==> src/rtl/byte_serial_adder_ctrl.sv <==
// Sequences a 32-bit add/subtract through a shared external 8-bit adder slice,
// one byte per cycle, least-significant byte first.
//
// state | meaning
// IDLE  | waiting for start; slice inputs held at zero
// RUN   | driving byte idx_q to the slice and capturing its result
// DONE  | one-cycle result-valid pulse
module byte_serial_adder_ctrl (
  input  logic        clk_i,
  input  logic        reset_i,
  input  logic        start_i,
  input  logic        sub_i,
  input  logic [31:0] op_a_i,
  input  logic [31:0] op_b_i,
  output logic [7:0]  add_a_o,
  output logic [7:0]  add_b_o,
  output logic        add_cin_o,
  input  logic [7:0]  add_sum_i,
  input  logic        add_cout_i,
  output logic        busy_o,
  output logic        done_o,
  output logic [31:0] sum_o,
  output logic        carry_out_o,
  output logic        overflow_o
);

  typedef enum logic [1:0] {
    IDLE = 2'd0,
    RUN  = 2'd1,
    DONE = 2'd2
  } state_t;

  state_t      state_q, state_d;
  logic [1:0]  idx_q, idx_d;
  logic [31:0] a_q, a_d;
  logic [31:0] b_q, b_d;
  logic        sub_q, sub_d;
  logic        carry_q, carry_d;
  logic [31:0] sum_q, sum_d;
  logic        cout_q, cout_d;
  logic        ovf_q, ovf_d;

  always_ff @(posedge clk_i) begin
    if (reset_i) begin
      state_q <= IDLE;
      idx_q   <= 2'd0;
      a_q     <= 32'd0;
      b_q     <= 32'd0;
      sub_q   <= 1'b0;
      carry_q <= 1'b0;
      sum_q   <= 32'd0;
      cout_q  <= 1'b0;
      ovf_q   <= 1'b0;
    end else begin
      state_q <= state_d;
      idx_q   <= idx_d;
      a_q     <= a_d;
      b_q     <= b_d;
      sub_q   <= sub_d;
      carry_q <= carry_d;
      sum_q   <= sum_d;
      cout_q  <= cout_d;
      ovf_q   <= ovf_d;
    end
  end

  always_comb begin
    state_d   = state_q;
    idx_d     = idx_q;
    a_d       = a_q;
    b_d       = b_q;
    sub_d     = sub_q;
    carry_d   = carry_q;
    sum_d     = sum_q;
    cout_d    = cout_q;
    ovf_d     = ovf_q;
    add_a_o   = 8'd0;
    add_b_o   = 8'd0;
    add_cin_o = 1'b0;

    case (state_q)
      IDLE: begin
        if (start_i) begin
          state_d = RUN;
          a_d     = op_a_i;
          // Subtract as A + ~B + 1; the +1 enters as the byte-0 carry-in.
          b_d     = sub_i ? ~op_b_i : op_b_i;
          sub_d   = sub_i;
          idx_d   = 2'd0;
        end
      end
      RUN: begin
        add_a_o   = a_q[{idx_q, 3'b000} +: 8];
        add_b_o   = b_q[{idx_q, 3'b000} +: 8];
        add_cin_o = (idx_q == 2'd0) ? sub_q : carry_q;
        sum_d[{idx_q, 3'b000} +: 8] = add_sum_i;
        carry_d   = add_cout_i;
        idx_d     = idx_q + 2'd1;
        if (idx_q == 2'd3) begin
          state_d = DONE;
          cout_d  = add_cout_i;
          ovf_d   = (a_q[31] == b_q[31]) && (add_sum_i[7] != a_q[31]);
        end
      end
      DONE: begin
        state_d = IDLE;
      end
      default: begin
        state_d = IDLE;
      end
    endcase
  end

  assign busy_o      = (state_q != IDLE);
  assign done_o      = (state_q == DONE);
  assign sum_o       = sum_q;
  assign carry_out_o = cout_q;
  assign overflow_o  = ovf_q;

endmodule

==> config.mk <==
export PLATFORM = ihp-sg13g2
export DESIGN_NAME = byte_serial_adder_ctrl
export DESIGN_NICKNAME = d
export VERILOG_FILES = /design/src/rtl/byte_serial_adder_ctrl.sv
export SDC_FILE = /design/constraint.sdc
export NUM_CORES = 1
export LEC_CHECK = 0
export BUFFER_PORTS_ARGS = -buffer_cell sg13g2_buf_4
export CELL_PAD_IN_SITES_DETAIL_PLACEMENT = 1
export CELL_PAD_IN_SITES_GLOBAL_PLACEMENT = 2
export CORE_MARGIN = 18
export CORE_UTILIZATION = 36
export CTS_CLUSTER_DIAMETER = 100
export DETAILED_ROUTE_END_ITERATION = 10
export GPL_TIMING_DRIVEN = 0
export HOLD_SLACK_MARGIN = 0.08
export PLACE_DENSITY = 0.82
export SLEW_MARGIN = 10
export SYNTH_ARGS = -nofsm -noshare
export SYNTH_HDL_FRONTEND = slang
export SYNTH_SLANG_ARGS = --single-unit
==> constraint.sdc <==
create_clock -name clk_i -period 1.5 [get_ports clk_i]
set_clock_uncertainty 0.2 [all_clocks]
set_input_delay 0.15 -clock clk_i [delete_from_list [all_inputs] [get_ports clk_i]]
set_output_delay 0.15 -clock clk_i [all_outputs]
set_load 0.01 [all_outputs]
==> results by group, run 1 <==
Status
  – Status: finished with violations
  – Violations in the final reports: fanout limit, setup timing

Drt
  – Initial drt markers: between 150 and 200
  – Total via count after detailed routing: approximately 4800
  – Final routed wirelength across all metal layers: between 20000 and 30000 um
  – Detail-routed via count per cell: ~5
  – Drt first pass iters: 4
  – Residual DRC count: 0
  – ANT nets after route: 0
  – Post-DR wirelength/cell: 27.7 um

Synthesis
  – Number of register bits inferred by synthesis: roughly 100
  – Yosys warning total: 1
  – Sequential share of the synthesized area: 53.1%
  – Post-synthesis area per instance: about 18 um2
  – Cell Area, Synth: a little under 0.01 mm2
  – Netlist cell types: 27
  – Predominant post-synthesis flop cell: sg13g2_dfrbpq_1
  – Cells after Synth: 547

Power
  – Proportion of power drawn by combinational gates: about an eighth
  – Seq pwr share: a little over half
  – Power per cell area: slightly below 500 mW/mm2
  – Leakage component of the power: ~710 nW
  – Power Internal: between 0.006 and 0.007 W
  – Total net switching power: 0.00128 W
  – Switch share: 17.2%
  – Peak supply drop: 9000 uV
  – Clock network fraction of design power: between 30 and 40%

Clock network
  – CTS buffer count: 17
  – CTS clock-pin slew for the worst setup and hold paths: about 0.030 ns
  – H-tree levels: 4
  – CTS root buffer: sg13g2_buf_8
  – Clock tree from TritonCTS: done
  – Number of buffers on the longest clock path: 2
  – TritonCTS Sinks: between 100 and 150
  – Clock latency on the worst-skew pair: 0.30 ns

Worst setup path
  – Chain of cells forming the critical path: nor2b_2 > buf_8 > buf_16 > buf_16 > buf_16 > and2_2 > buf_8
  – Maximum cell stage delay along the critical path: approximately 0.20 ns
  – Element type at the critical path start: register
  – Data arrival time of the worst path: 1.16 ns
  – Critical setup path kind: reg -> out
  – Setup crit end kind: output port
  – Required time worst endpoint: approximately 1.2 ns
  – Cell seen most often among critical-path stages: sg13g2_buf_16
  – Maximum fanout count along the critical path: 8
  – Slowest library cell on the worst path: sg13g2_dfrbpq_2

GRT
  – Number of global-route vias before repair: 5300
  – Wire length of the first global-routing pass: 39000 um
  – Number of antenna violations at the first check in global routing: 0
  – Total grt overflow: 0
  – Overall fraction of global-route tracks in use: approximately 8.8%
  – Pin count of the biggest net entering global routing: 17

Min path
  – Worst hold-check path type: reg -> reg

Timing
  – Final worst setup slack: -0.00771 ns
  – Setup TNS: -0.00883 ns
  – Share of the clock period used by the worst path: 101%
  – Final Max Slew Viols: 0
  – Slew @ Worst Pin: between 0.2 and 0.3 ns
  – Number of max-fanout violations in the final report: 1
  – Worst rel slew slack: slightly below 90%
  – Timing-limited maximum frequency: about 0.66 GHz
  – Count of final hold-check violations: 0
  – Post-layout min period: 1.51 ns
  – Final setup violation count: 3
  – Unrepaired setup endpoints after global routing: true

Floorplanning
  – Well-tap cell count: 0
  – Boundary Pins: 130
  – Die width: between 150 and 200 um
  – Starting density of the core: 37.2%
  – Number of core rows: 42
  – Total Die Area: 0.0397 mm2
  – Placeable core area: about 0.026 mm2
  – Overall die height: 199 um

Finish
  – Layout Cell Area excl Fill: around 0.015 mm2
  – Syn-to-layout area delta: 59.9%
  – Fillers: roughly 1600
  – Layout cell share with drive strength beyond 1: 24.4%
  – Number of nets in the layout: about 1000
  – Finished Core Util: roughly three fifths
  – Antenna Diode Count: 0

Place
  – Dpl cell area: between 0.01 and 0.015 mm2
  – Input/output buffers: between 100 and 150
  – Routability congestion estimate: 0.509
  – Sum of net half-perimeters after detailed placement: 19700 um

Flow run
  – Number of max-cap violations: 0
==> worst max-delay path: cells and delay by family, from the launching register on <==
kind,cells,cell delay (ns)
buf+inv,5,0.40
flops,1,0.20
simple gates,2,0.27
==> metal layers <==
metal	track usage [%]	wire, um	vias up	part of all wire (%)
Metal2	23.4	14900	2174	58
Metal1	-	-	2567	-
Metal3	12.8	10500	49	41
Metal4	0	463	0	1.8
Metal5	0	0	-	0
==> power by group through the flow <==
stage | combinational [W] | clock, W | sequential, W
5_1_grt | 0.00106 | 0.00258 | 0.00401
2_1_floorplan | 0.000410 | 0 | 0.00401
3_3_place_gp | 0.000671 | 0 | 0.00403
6_report | 0.000981 | 0.00244 | 0.00400
3_5_place_dp | 0.000716 | 0 | 0.00403
4_1_cts | 0.000945 | 0.00247 | 0.00400
==> cells in the final DEF, fill, tap and decap left out, types with 2 or more instances in the layout <==
| cell | count |
|---|---|
| sg13g2_nand2_2 | 2 |
| sg13g2_inv_1 | 11 |
| sg13g2_nor3_2 | 2 |
| sg13g2_dfrbpq_2 | 3 |
| sg13g2_nor3_1 | 32 |
| sg13g2_buf_8 | 25 |
| sg13g2_buf_1 | 42 |
| sg13g2_buf_16 | 27 |
| sg13g2_xor2_1 | 32 |
| sg13g2_nand2_1 | 135 |
| sg13g2_o21ai_1 | 2 |
| sg13g2_nand3b_1 | 4 |
| sg13g2_nor2_2 | 2 |
| sg13g2_mux4_1 | 16 |
| sg13g2_buf_4 | 124 |
| sg13g2_dfrbpq_1 | 101 |
| sg13g2_a221oi_1 | 2 |
| sg13g2_tiehi | 104 |
| sg13g2_and2_1 | 7 |
| sg13g2_nor2_1 | 70 |
| sg13g2_dlygate4sd3_1 | 84 |
| sg13g2_a21oi_2 | 9 |
| sg13g2_and2_2 | 10 |
| sg13g2_buf_2 | 20 |
| sg13g2_a21oi_1 | 62 |
==> metrics by stage <==
step                      setup slack (ns)  power (W)  hold slack [ns]  std cells
after detailed placement            -0.259    0.00475           0.0934        815
final                             -0.00771    0.00742           0.0982        935
after global placement               0.165    0.00470           0.0865        777
after CTS                          -0.0238    0.00741            0.102        931
after floorplan                      0.385    0.00442           0.0558        650
after global routing               -0.0795    0.00765            0.114        935
==> cells by family after synthesis <==
group                  count (synthesis)  share of synthesized area, %
other                                  1                        0.0756
buffers and inverters                 49                          5.95
flip-flops                           104                          53.1
XOR/XNOR                              32                          4.84
AO/OA/AOI/OAI                         75                          7.65
AND/OR/NAND/NOR                      270                          22.1
multiplexers                          16                          6.35
==> layout make-up <==
class                      instances  area (um2)  share of cell area [%]
multi-input combinational        393        3960                    25.8
timing repair buffer             261        4060                    26.5
clock buffer                      17         749                    4.88
inverter                           4        23.6                   0.154
sequential                       104        5100                    33.2
clock inverter                     8        43.5                   0.284
tie                              104         755                    4.92
buffer                            44         659                    4.29
==> path summary, 6_finish.rpt <==
kind / from / end / slack [ns] / cells past startpoint
setup / recovery: state_q[0] / add_a_o[0] / -0.008 / 7
hold / removal: a_q[19] / a_q[19] / 0.1 / 2
setup reg to reg: state_q[0] / b_q[2] / 0.09 / 9
hold reg to reg: a_q[19] / a_q[19] / 0.1 / 2
==> what timing repair did <==
item / in CTS / in global routing
hold buffers: 84 / 0
endpoints found under the hold margin: 102 / 0
pin swaps: 10 / 5
endpoints found under the setup margin: 70 / 79
gates resized for setup: 58 / 32
setup buffers: 7 / 5
gates cloned: 0 / 0
==> synth_stat cells (2+ instances only) <==
master | count | area (um2)
sg13g2_o21ai_1 | 2 | 18.1
sg13g2_inv_1 | 3 | 16.3
sg13g2_nor3_1 | 32 | 290
sg13g2_a21oi_2 | 8 | 116
sg13g2_nand3b_1 | 4 | 50.8
sg13g2_nor2_2 | 2 | 21.8
sg13g2_buf_8 | 10 | 236
sg13g2_buf_2 | 16 | 145
sg13g2_nand2_1 | 137 | 994
sg13g2_buf_4 | 4 | 58.1
sg13g2_a21oi_1 | 63 | 572
sg13g2_xor2_1 | 32 | 464
sg13g2_mux4_1 | 16 | 610
sg13g2_and2_1 | 17 | 154
sg13g2_dfrbpq_1 | 104 | 5090
sg13g2_buf_1 | 15 | 109
sg13g2_nor3_2 | 2 | 32.7
sg13g2_a221oi_1 | 2 | 29.0
sg13g2_nor2_1 | 70 | 508
==> state kept, by name, indices dropped and copies added (netlist names) <==
register     flops
a_q             32
sum_o           32
state_q          2
idx_q            2
overflow_o       1
carry_out_o      1
b_q             32
carry_q          1
sub_q            1
(Power assumes the default switching activity.)
==> run 2: changes to the inputs <==
CORE_UTILIZATION = 30   (was 36)
PLACE_DENSITY = 0.7   (was 0.82)
==> run 2 against run 1 <==
Effect of this change: sequential share of layout area rose by 0.35 points; first-iteration DRC count fell by 5.6%; final cell count fell by 0.53%; combinational power fell by 2.9%; the run still ends with fanout limit, setup timing unresolved; sequential power barely moved; non-clock buffer count fell by 5; global-route usage fell by 1.1 points; worst hold slack barely moved; critical path depth fell by 1; critical path type unchanged; die area rose by 16%; cell area fell by 1.1%; largest cell class unchanged; fmax rose by 0.38%.
==> results by group, run 2 (synthesis gave the netlist of run 1 again) <==
Floorplanning
  – Total Die Area: 0.0462 mm2 (+16%)
  – Overall die height: 215 um (+7.8%)
  – Die width: 215 um (+7.8%)
  – Placeable core area: 0.0317 mm2 (+23%)
  – Number of core rows: 47 (+12%)
  – Well-tap cell count: 0 (unchanged)
  – Starting density of the core: 30.3% (-6.9 points)
  – Boundary Pins: 130 (unchanged)

Status
  – Violations in the final reports: fanout limit, setup timing
  – Status: finished with violations

Drt
  – Drt first pass iters: 4 (unchanged)
  – Post-DR wirelength/cell: 28.0 um (+1.1%)
  – Total via count after detailed routing: 4763 (-0.56%)
  – Initial drt markers: 168 (-5.6%)
  – Detail-routed via count per cell: 5.12 (about the same)
  – ANT nets after route: 0 (unchanged)
  – Residual DRC count: 0 (unchanged)
  – Final routed wirelength across all metal layers: 26000 um (+0.58%)

Power
  – Power per cell area: 487 mW/mm2 (+0.88%)
  – Peak supply drop: 9310 uV (+3.5%)
  – Leakage component of the power: 1090 nW (+53%)

Timing
  – Share of the clock period used by the worst path: 100% (-0.38 points)
  – Setup TNS: -0.00200 ns (+0.00683 ns)
  – Final Max Slew Viols: 0 (unchanged)
  – Slew @ Worst Pin: 0.263 ns (-0.00930 ns)
  – Post-layout min period: 1.50 ns (-0.00571 ns)
  – Number of max-fanout violations in the final report: 1 (unchanged)
  – Final worst setup slack: -0.00200 ns (+0.00571 ns)
  – Count of final hold-check violations: 0 (unchanged)
  – Worst hold margin: 0.0982 ns (+0.000000200 ns)
  – Final setup violation count: 1 (-2)
  – Unrepaired setup endpoints after global routing: true
  – Timing-limited maximum frequency: 0.666 GHz (+0.38%)
  – Worst rel slew slack: 89.5% (+0.37 points)

Clock network
  – Clock tree from TritonCTS: done
  – CTS clock-pin slew for the worst setup and hold paths: 0.03 ns (about the same)
  – Clock latency on the worst-skew pair: 0.30 ns (about the same)
  – CTS root buffer: sg13g2_buf_8
  – H-tree levels: 4 (unchanged)
  – CTS buffer count: 17 (unchanged)
  – Number of buffers on the longest clock path: 2 (unchanged)
  – TritonCTS Sinks: 104 (unchanged)

Place
  – Input/output buffers: 127 (unchanged)
  – Pre-CTS setup slack: -0.288 ns (-0.0284 ns)
  – Routability congestion estimate: 0.517 (+1.6%)
  – Sum of net half-perimeters after detailed placement: 20300 um (+3.0%)
  – Dpl cell area: 0.0125 mm2 (unchanged)

GRT
  – Overall fraction of global-route tracks in use: 7.70% (-1.1 points)
  – Pin count of the biggest net entering global routing: 17 (unchanged)
  – Wire length of the first global-routing pass: 39200 um (+0.55%)
  – Peak-usage layer in the global routing report: Metal2
  – Metal4 Use GR: 0% (unchanged)
  – Metal2 layer usage reported by global route: 20.2% (-3.2 points)
  – Total grt overflow: 0 (unchanged)
  – Number of antenna violations at the first check in global routing: 0 (unchanged)
  – Number of global-route vias before repair: 5351 (+0.96%)
  – Global routing usage on Metal3: 11.5% (-1.3 points)

Finish
  – Fillers: 2083 (+29%)
  – Footprint of the multi-input gates: 0.00395 mm2 (-0.37%)
  – Most used cells in the layout excluding fill and tap cells: sg13g2_nand2_1, sg13g2_buf_4, sg13g2_tiehi
  – Number of nets in the layout: 1001 (-0.50%)
  – Antenna Diode Count: 0 (unchanged)
  – Leading cell type in the layout, fill and taps excluded: sg13g2_nand2_1
  – Layout Cell Area excl Fill: 0.0152 mm2 (-1.1%)
  – Layout cell share with drive strength beyond 1: 23.5% (-0.84 points)
  – Sequential cell area: 0.00510 mm2 (about the same)
  – Finished Core Util: 47.9% (-12 points)
  – Syn-to-layout area delta: 58.1%

Min path
  – Number of cells on the worst hold path: 2 (unchanged)
  – Worst hold-check path type: reg -> reg
  – Hold path endpoint: a_q[18]
  – Worst hold path startpoint: a_q[18]

Worst setup path
  – Required time worst endpoint: 1.15 ns (about the same)
  – Setup crit end kind: output port
  – Data arrival time of the worst path: 1.15 ns (about the same)
  – Delay-heaviest family, CP: buffers and inverters
  – Crit Reg-Reg Endpoint: b_q[23]
  – Chain of cells forming the critical path: buf_16 > buf_8 > buf_16 > nand3b_1 > a21oi_1 > buf_4
  – FF-to-FF setup slack: 0.10 ns (about the same)
  – Number of buffer and inverter instances along the worst setup path: 4 (-1)
  – Maximum cell stage delay along the critical path: 0.23 ns (+0.03 ns)
  – Worst reg2reg path depth: 10 (+1)
  – Element type at the critical path start: register
  – Critical path depth: 6 (-1)
  – Cell seen most often among critical-path stages: sg13g2_buf_16
  – FF-to-FF Start: state_q[0]
  – Maximum fanout count along the critical path: 8 (unchanged)
  – Worst setup startpoint: idx_q[1]
  – Slowest library cell on the worst path: sg13g2_dfrbpq_1
  – Critical setup path kind: reg -> out

Flow run
  – Number of max-cap violations: 0 (unchanged)
run 2: changes by cell type in the layout (fill, tap and decap cells not counted), sizes merged:
cell | previous run | this run
buf | 238 | 235
dlygate4sd3 | 84 | 82
run 2: layer usage:
layer   share of wire, %  wire, um
Metal2                57     14800
Metal3                42     11000
Metal4              0.80       209
Metal5                 0         0
run 2: worst max-delay path by stage:
| stage | slack [ns] | end |
|---|---|---|
| floorplan | 0.38 | add_a_o[1] |
| finish | -0.002 | add_cin_o |
| CTS | -0.02 | add_b_o[3] |
| detailed placement | -0.29 | add_a_o[0] |
| global route | -0.07 | add_b_o[3] |
| global placement | 0.14 | add_a_o[0] |
run 2: what timing repair did:
action | 4_1_cts | 5_1_grt
setup buffers | 9 | 1
endpoints found under the hold margin | 102 | 0
resized for setup | 69 | 7
hold buffers | 82 | 0
setup endpoints to repair | 69 | 65
pin swaps | 10 | 3
run 2: stage by stage:
stage | power [W] | cells
after floorplan | 0.00442 | 650
after global placement | 0.00471 | 777
after detailed placement | 0.00476 | 815
after CTS | 0.00745 | 930
after global routing | 0.00765 | 930
final | 0.00740 | 930
run 2: where the power goes:
part | total (W) | internal (W) | switching, W
sequential | 0.00399 | 0.00394 | 0.0000584
clock | 0.00245 | 0.00161 | 0.000837
combinational | 0.000953 | 0.000563 | 0.000390
total | 0.00740 | 0.00611 | 0.00128
run 2: worst reg2reg max path, stage by stage, from the launching register on:
cell,delay (ns)
sg13g2_dfrbpq_2,0.19
sg13g2_buf_1,0.08
sg13g2_nor2_2,0.07
sg13g2_and2_1,0.10
sg13g2_buf_2,0.09
sg13g2_buf_8,0.08
sg13g2_buf_8,0.09
sg13g2_buf_8,0.08
sg13g2_buf_2,0.12
sg13g2_nor2_1,0.05
sg13g2_nor3_1,0.12
run 2: final cells by class:
cell class | instances | share of cell area [%]
Sequential cell | 104 | 33.6
Multi-Input combinational cell | 393 | 26.0
Timing Repair Buffer | 256 | 25.8
Tie cell | 104 | 4.97
Clock buffer | 17 | 4.93
Buffer | 44 | 4.34
Clock inverter | 8 | 0.287
Inverter | 4 | 0.155
==> run 3: changes to the inputs <==
CORE_ASPECT_RATIO = 0.6   (was not set)
PLACE_DENSITY = not set   (was 0.7)
PLACE_DENSITY_LB_ADDON = 0.1   (was not set)
==> run 3 against run 2 <==
Effect of this change: worst hold slack gained 0.0025 ns; worst setup slack gained 0.034 ns; largest cell class unchanged; fmax grew 2.3%; final cell count grew 0.65%; flip-flop and latch count is the same; critical path depth is the same; clock power grew 2%; the flow finishes with violations (fanout limit); critical endpoint is now add_a_o[0].
==> results by group, run 3 (synthesis gave the netlist of run 1 again) <==
GRT
  – Number of antenna violations at the first check in global routing: 0 (unchanged)
  – Number of global-route vias before repair: 5396 (+0.84%)
  – Total grt overflow: 0 (unchanged)
  – Pin count of the biggest net entering global routing: 17 (unchanged)
  – Wire length of the first global-routing pass: 40900 um (+4.5%)
  – Overall fraction of global-route tracks in use: 7.79% (+0.092 points)

Floorplanning
  – Overall die height: 175 um (-19%)
  – Die width: 267 um (+24%)
  – Starting density of the core: 30.6% (+0.36 points)
  – Boundary Pins: 130 (unchanged)
  – Well-tap cell count: 0 (unchanged)
  – Total Die Area: 0.0466 mm2 (+0.91%)
  – Placeable core area: 0.0314 mm2 (-1.2%)
  – Number of core rows: 36 (-23%)

Timing
  – Unrepaired setup endpoints after global routing: true
  – Number of max-fanout violations in the final report: 1 (unchanged)
  – Final setup violation count: 0 (-1)
  – Worst rel slew slack: 89.3% (-0.21 points)
  – Timing-limited maximum frequency: 0.681 GHz (+2.3%)
  – Final Max Slew Viols: 0 (unchanged)
  – Slew @ Worst Pin: 0.269 ns (+0.00523 ns)
  – Share of the clock period used by the worst path: 97.9% (-2.2 points)
  – Final worst setup slack: 0.0317 ns (+0.0337 ns)
  – Post-layout min period: 1.47 ns (-0.0337 ns)
  – Count of final hold-check violations: 0 (unchanged)

Place
  – Input/output buffers: 127 (unchanged)
  – Routability congestion estimate: 0.502 (-3.0%)
  – Sum of net half-perimeters after detailed placement: 21400 um (+5.5%)
  – Pre-CTS setup slack: -0.317 ns (-0.0296 ns)

Status
  – Violations in the final reports: fanout limit
  – Status: finished with violations

Drt
  – Drt first pass iters: 4 (unchanged)
  – Detail-routed via count per cell: 5.01 (-2.1%)
  – Initial drt markers: 162 (-3.6%)
  – ANT nets after route: 0 (unchanged)
  – Post-DR wirelength/cell: 28.8 um (+3.0%)
  – Total via count after detailed routing: 4693 (-1.5%)
  – Final routed wirelength across all metal layers: 27000 um (+3.7%)
  – Residual DRC count: 0 (unchanged)

Power
  – Clock network fraction of design power: 33.5% (+0.4 points)
  – Power Internal: 0.00611 W (about the same)
  – Switch share: 17.9% (+0.55 points)
  – Peak supply drop: 9430 uV (+1.3%)
  – Overall Power: 0.00745 W (+0.67%)
  – Power per cell area: 490 mW/mm2 (+0.51%)
  – Proportion of power drawn by combinational gates: 12.9% (about the same)
  – Total net switching power: 0.00133 W (+3.9%)
  – Leakage component of the power: 1070 nW (-2.1%)
  – Seq pwr share: 53.6% (-0.4 points)

Clock network
  – CTS clock-pin slew for the worst setup and hold paths: 0.03 ns (about the same)
  – TritonCTS Sinks: 104 (unchanged)
  – H-tree levels: 4 (unchanged)
  – CTS root buffer: sg13g2_buf_8
  – Number of buffers on the longest clock path: 2 (unchanged)
  – CTS buffer count: 17 (unchanged)
  – Clock tree from TritonCTS: done
  – Clock latency on the worst-skew pair: 0.30 ns (about the same)

Worst setup path
  – Maximum fanout count along the critical path: 8 (unchanged)
  – Element type at the critical path start: register
  – Worst setup startpoint: idx_q[0]
  – Chain of cells forming the critical path: buf_8 > buf_16 > buf_16 > mux4_1 > and2_2 > buf_8
  – Maximum cell stage delay along the critical path: 0.23 ns (about the same)
  – Critical setup path kind: reg -> out
  – Delay-heaviest family, CP: buffers and inverters
  – Setup crit end kind: output port
  – Data arrival time of the worst path: 1.12 ns (-0.03 ns)
  – Required time worst endpoint: 1.15 ns (about the same)
  – FF-to-FF Start: state_q[1]
  – Slowest library cell on the worst path: sg13g2_mux4_1
  – Number of buffer and inverter instances along the worst setup path: 4 (unchanged)

Flow run
  – Number of max-cap violations: 0 (unchanged)

Min path
  – Worst hold-check path type: reg -> reg
  – Worst hold path startpoint: a_q[9]

Finish
  – Most used cells in the layout excluding fill and tap cells: sg13g2_nand2_1, sg13g2_buf_4, sg13g2_tiehi
  – Leading cell type in the layout, fill and taps excluded: sg13g2_nand2_1
  – Antenna Diode Count: 0 (unchanged)
  – Syn-to-layout area delta: 58.4%
  – Layout cell share with drive strength beyond 1: 23.9% (+0.38 points)
  – Number of nets in the layout: 1007 (+0.60%)
  – Fillers: 2058 (-1.2%)
-- run 3: metrics by stage --
step / utilization (%) / cells / TNS, ns / instance area, um2 / hold WS (ns)
after floorplan: - / 650 / 0 / 10400 / 0.0558
after global placement: 38.9 / 777 / 0 / 12200 / 0.0901
after detailed placement: 39.8 / 815 / -14.50 / 12500 / 0.0955
after CTS: 47.8 / 929 / -0.0596 / 15000 / 0.105
after global routing: 48.5 / 936 / -0.413 / 15200 / 0.118
final: 48.5 / 936 / 0 / 15200 / 0.101
-- run 3: cell type report --
| cell class | instances | area, um2 | share of cell area, % |
|---|---|---|---|
| Sequential cell | 104 | 5100 | 33.5 |
| Timing Repair Buffer | 263 | 3970 | 26.1 |
| Multi-Input combinational cell | 393 | 3940 | 25.9 |
| Tie cell | 104 | 755 | 4.96 |
| Clock buffer | 17 | 749 | 4.93 |
| Buffer | 43 | 619 | 4.07 |
| Clock inverter | 8 | 43.5 | 0.286 |
| Inverter | 4 | 27.2 | 0.179 |
-- run 3: worst min-delay path: cells and delay by family, from the launching register on --
| family | cells | cell delay [ns] |
|---|---|---|
| DFF | 1 | 0.18 |
| AOI/OAI and AO/OA | 1 | 0.05 |
| and+or+nand+nor | 1 | 0.03 |
-- run 3: metal layers --
metal	GRT usage, %	routed length [um]	up-vias
Metal4	0	114	0
Metal2	19.0	14600	2103
Metal3	12.8	12200	24
Metal5	0	0	-
Metal1	-	-	2566
-- run 3: power groups by stage --
| stage | Sequential, W | Clock (W) | Combinational, W |
|---|---|---|---|
| after floorplan | 0.00401 | 0 | 0.000410 |
| after global placement | 0.00402 | 0 | 0.000690 |
| after detailed placement | 0.00403 | 0 | 0.000740 |
| after CTS | 0.00399 | 0.00254 | 0.000944 |
| after global routing | 0.00400 | 0.00266 | 0.00105 |
| final | 0.00399 | 0.00249 | 0.000964 |
-- run 3: timing repair --
item | CTS | global route
resized for setup | 50 | 30
endpoints found under the setup margin | 72 | 78
hold buffers | 85 | 0
hold endpoints to repair | 102 | 0
pin swaps | 3 | 6
setup buffers | 5 | 8
-- run 3: path summary, 6_finish.rpt --
kind                              endpoint  slack [ns]  depth (start not counted)
worst min-delay path                a_q[9]        0.10                          2
worst max-delay path            add_a_o[0]        0.03                          6
worst max register to register     a_q[31]        0.10                          7
worst min register to register      a_q[9]        0.10                          2
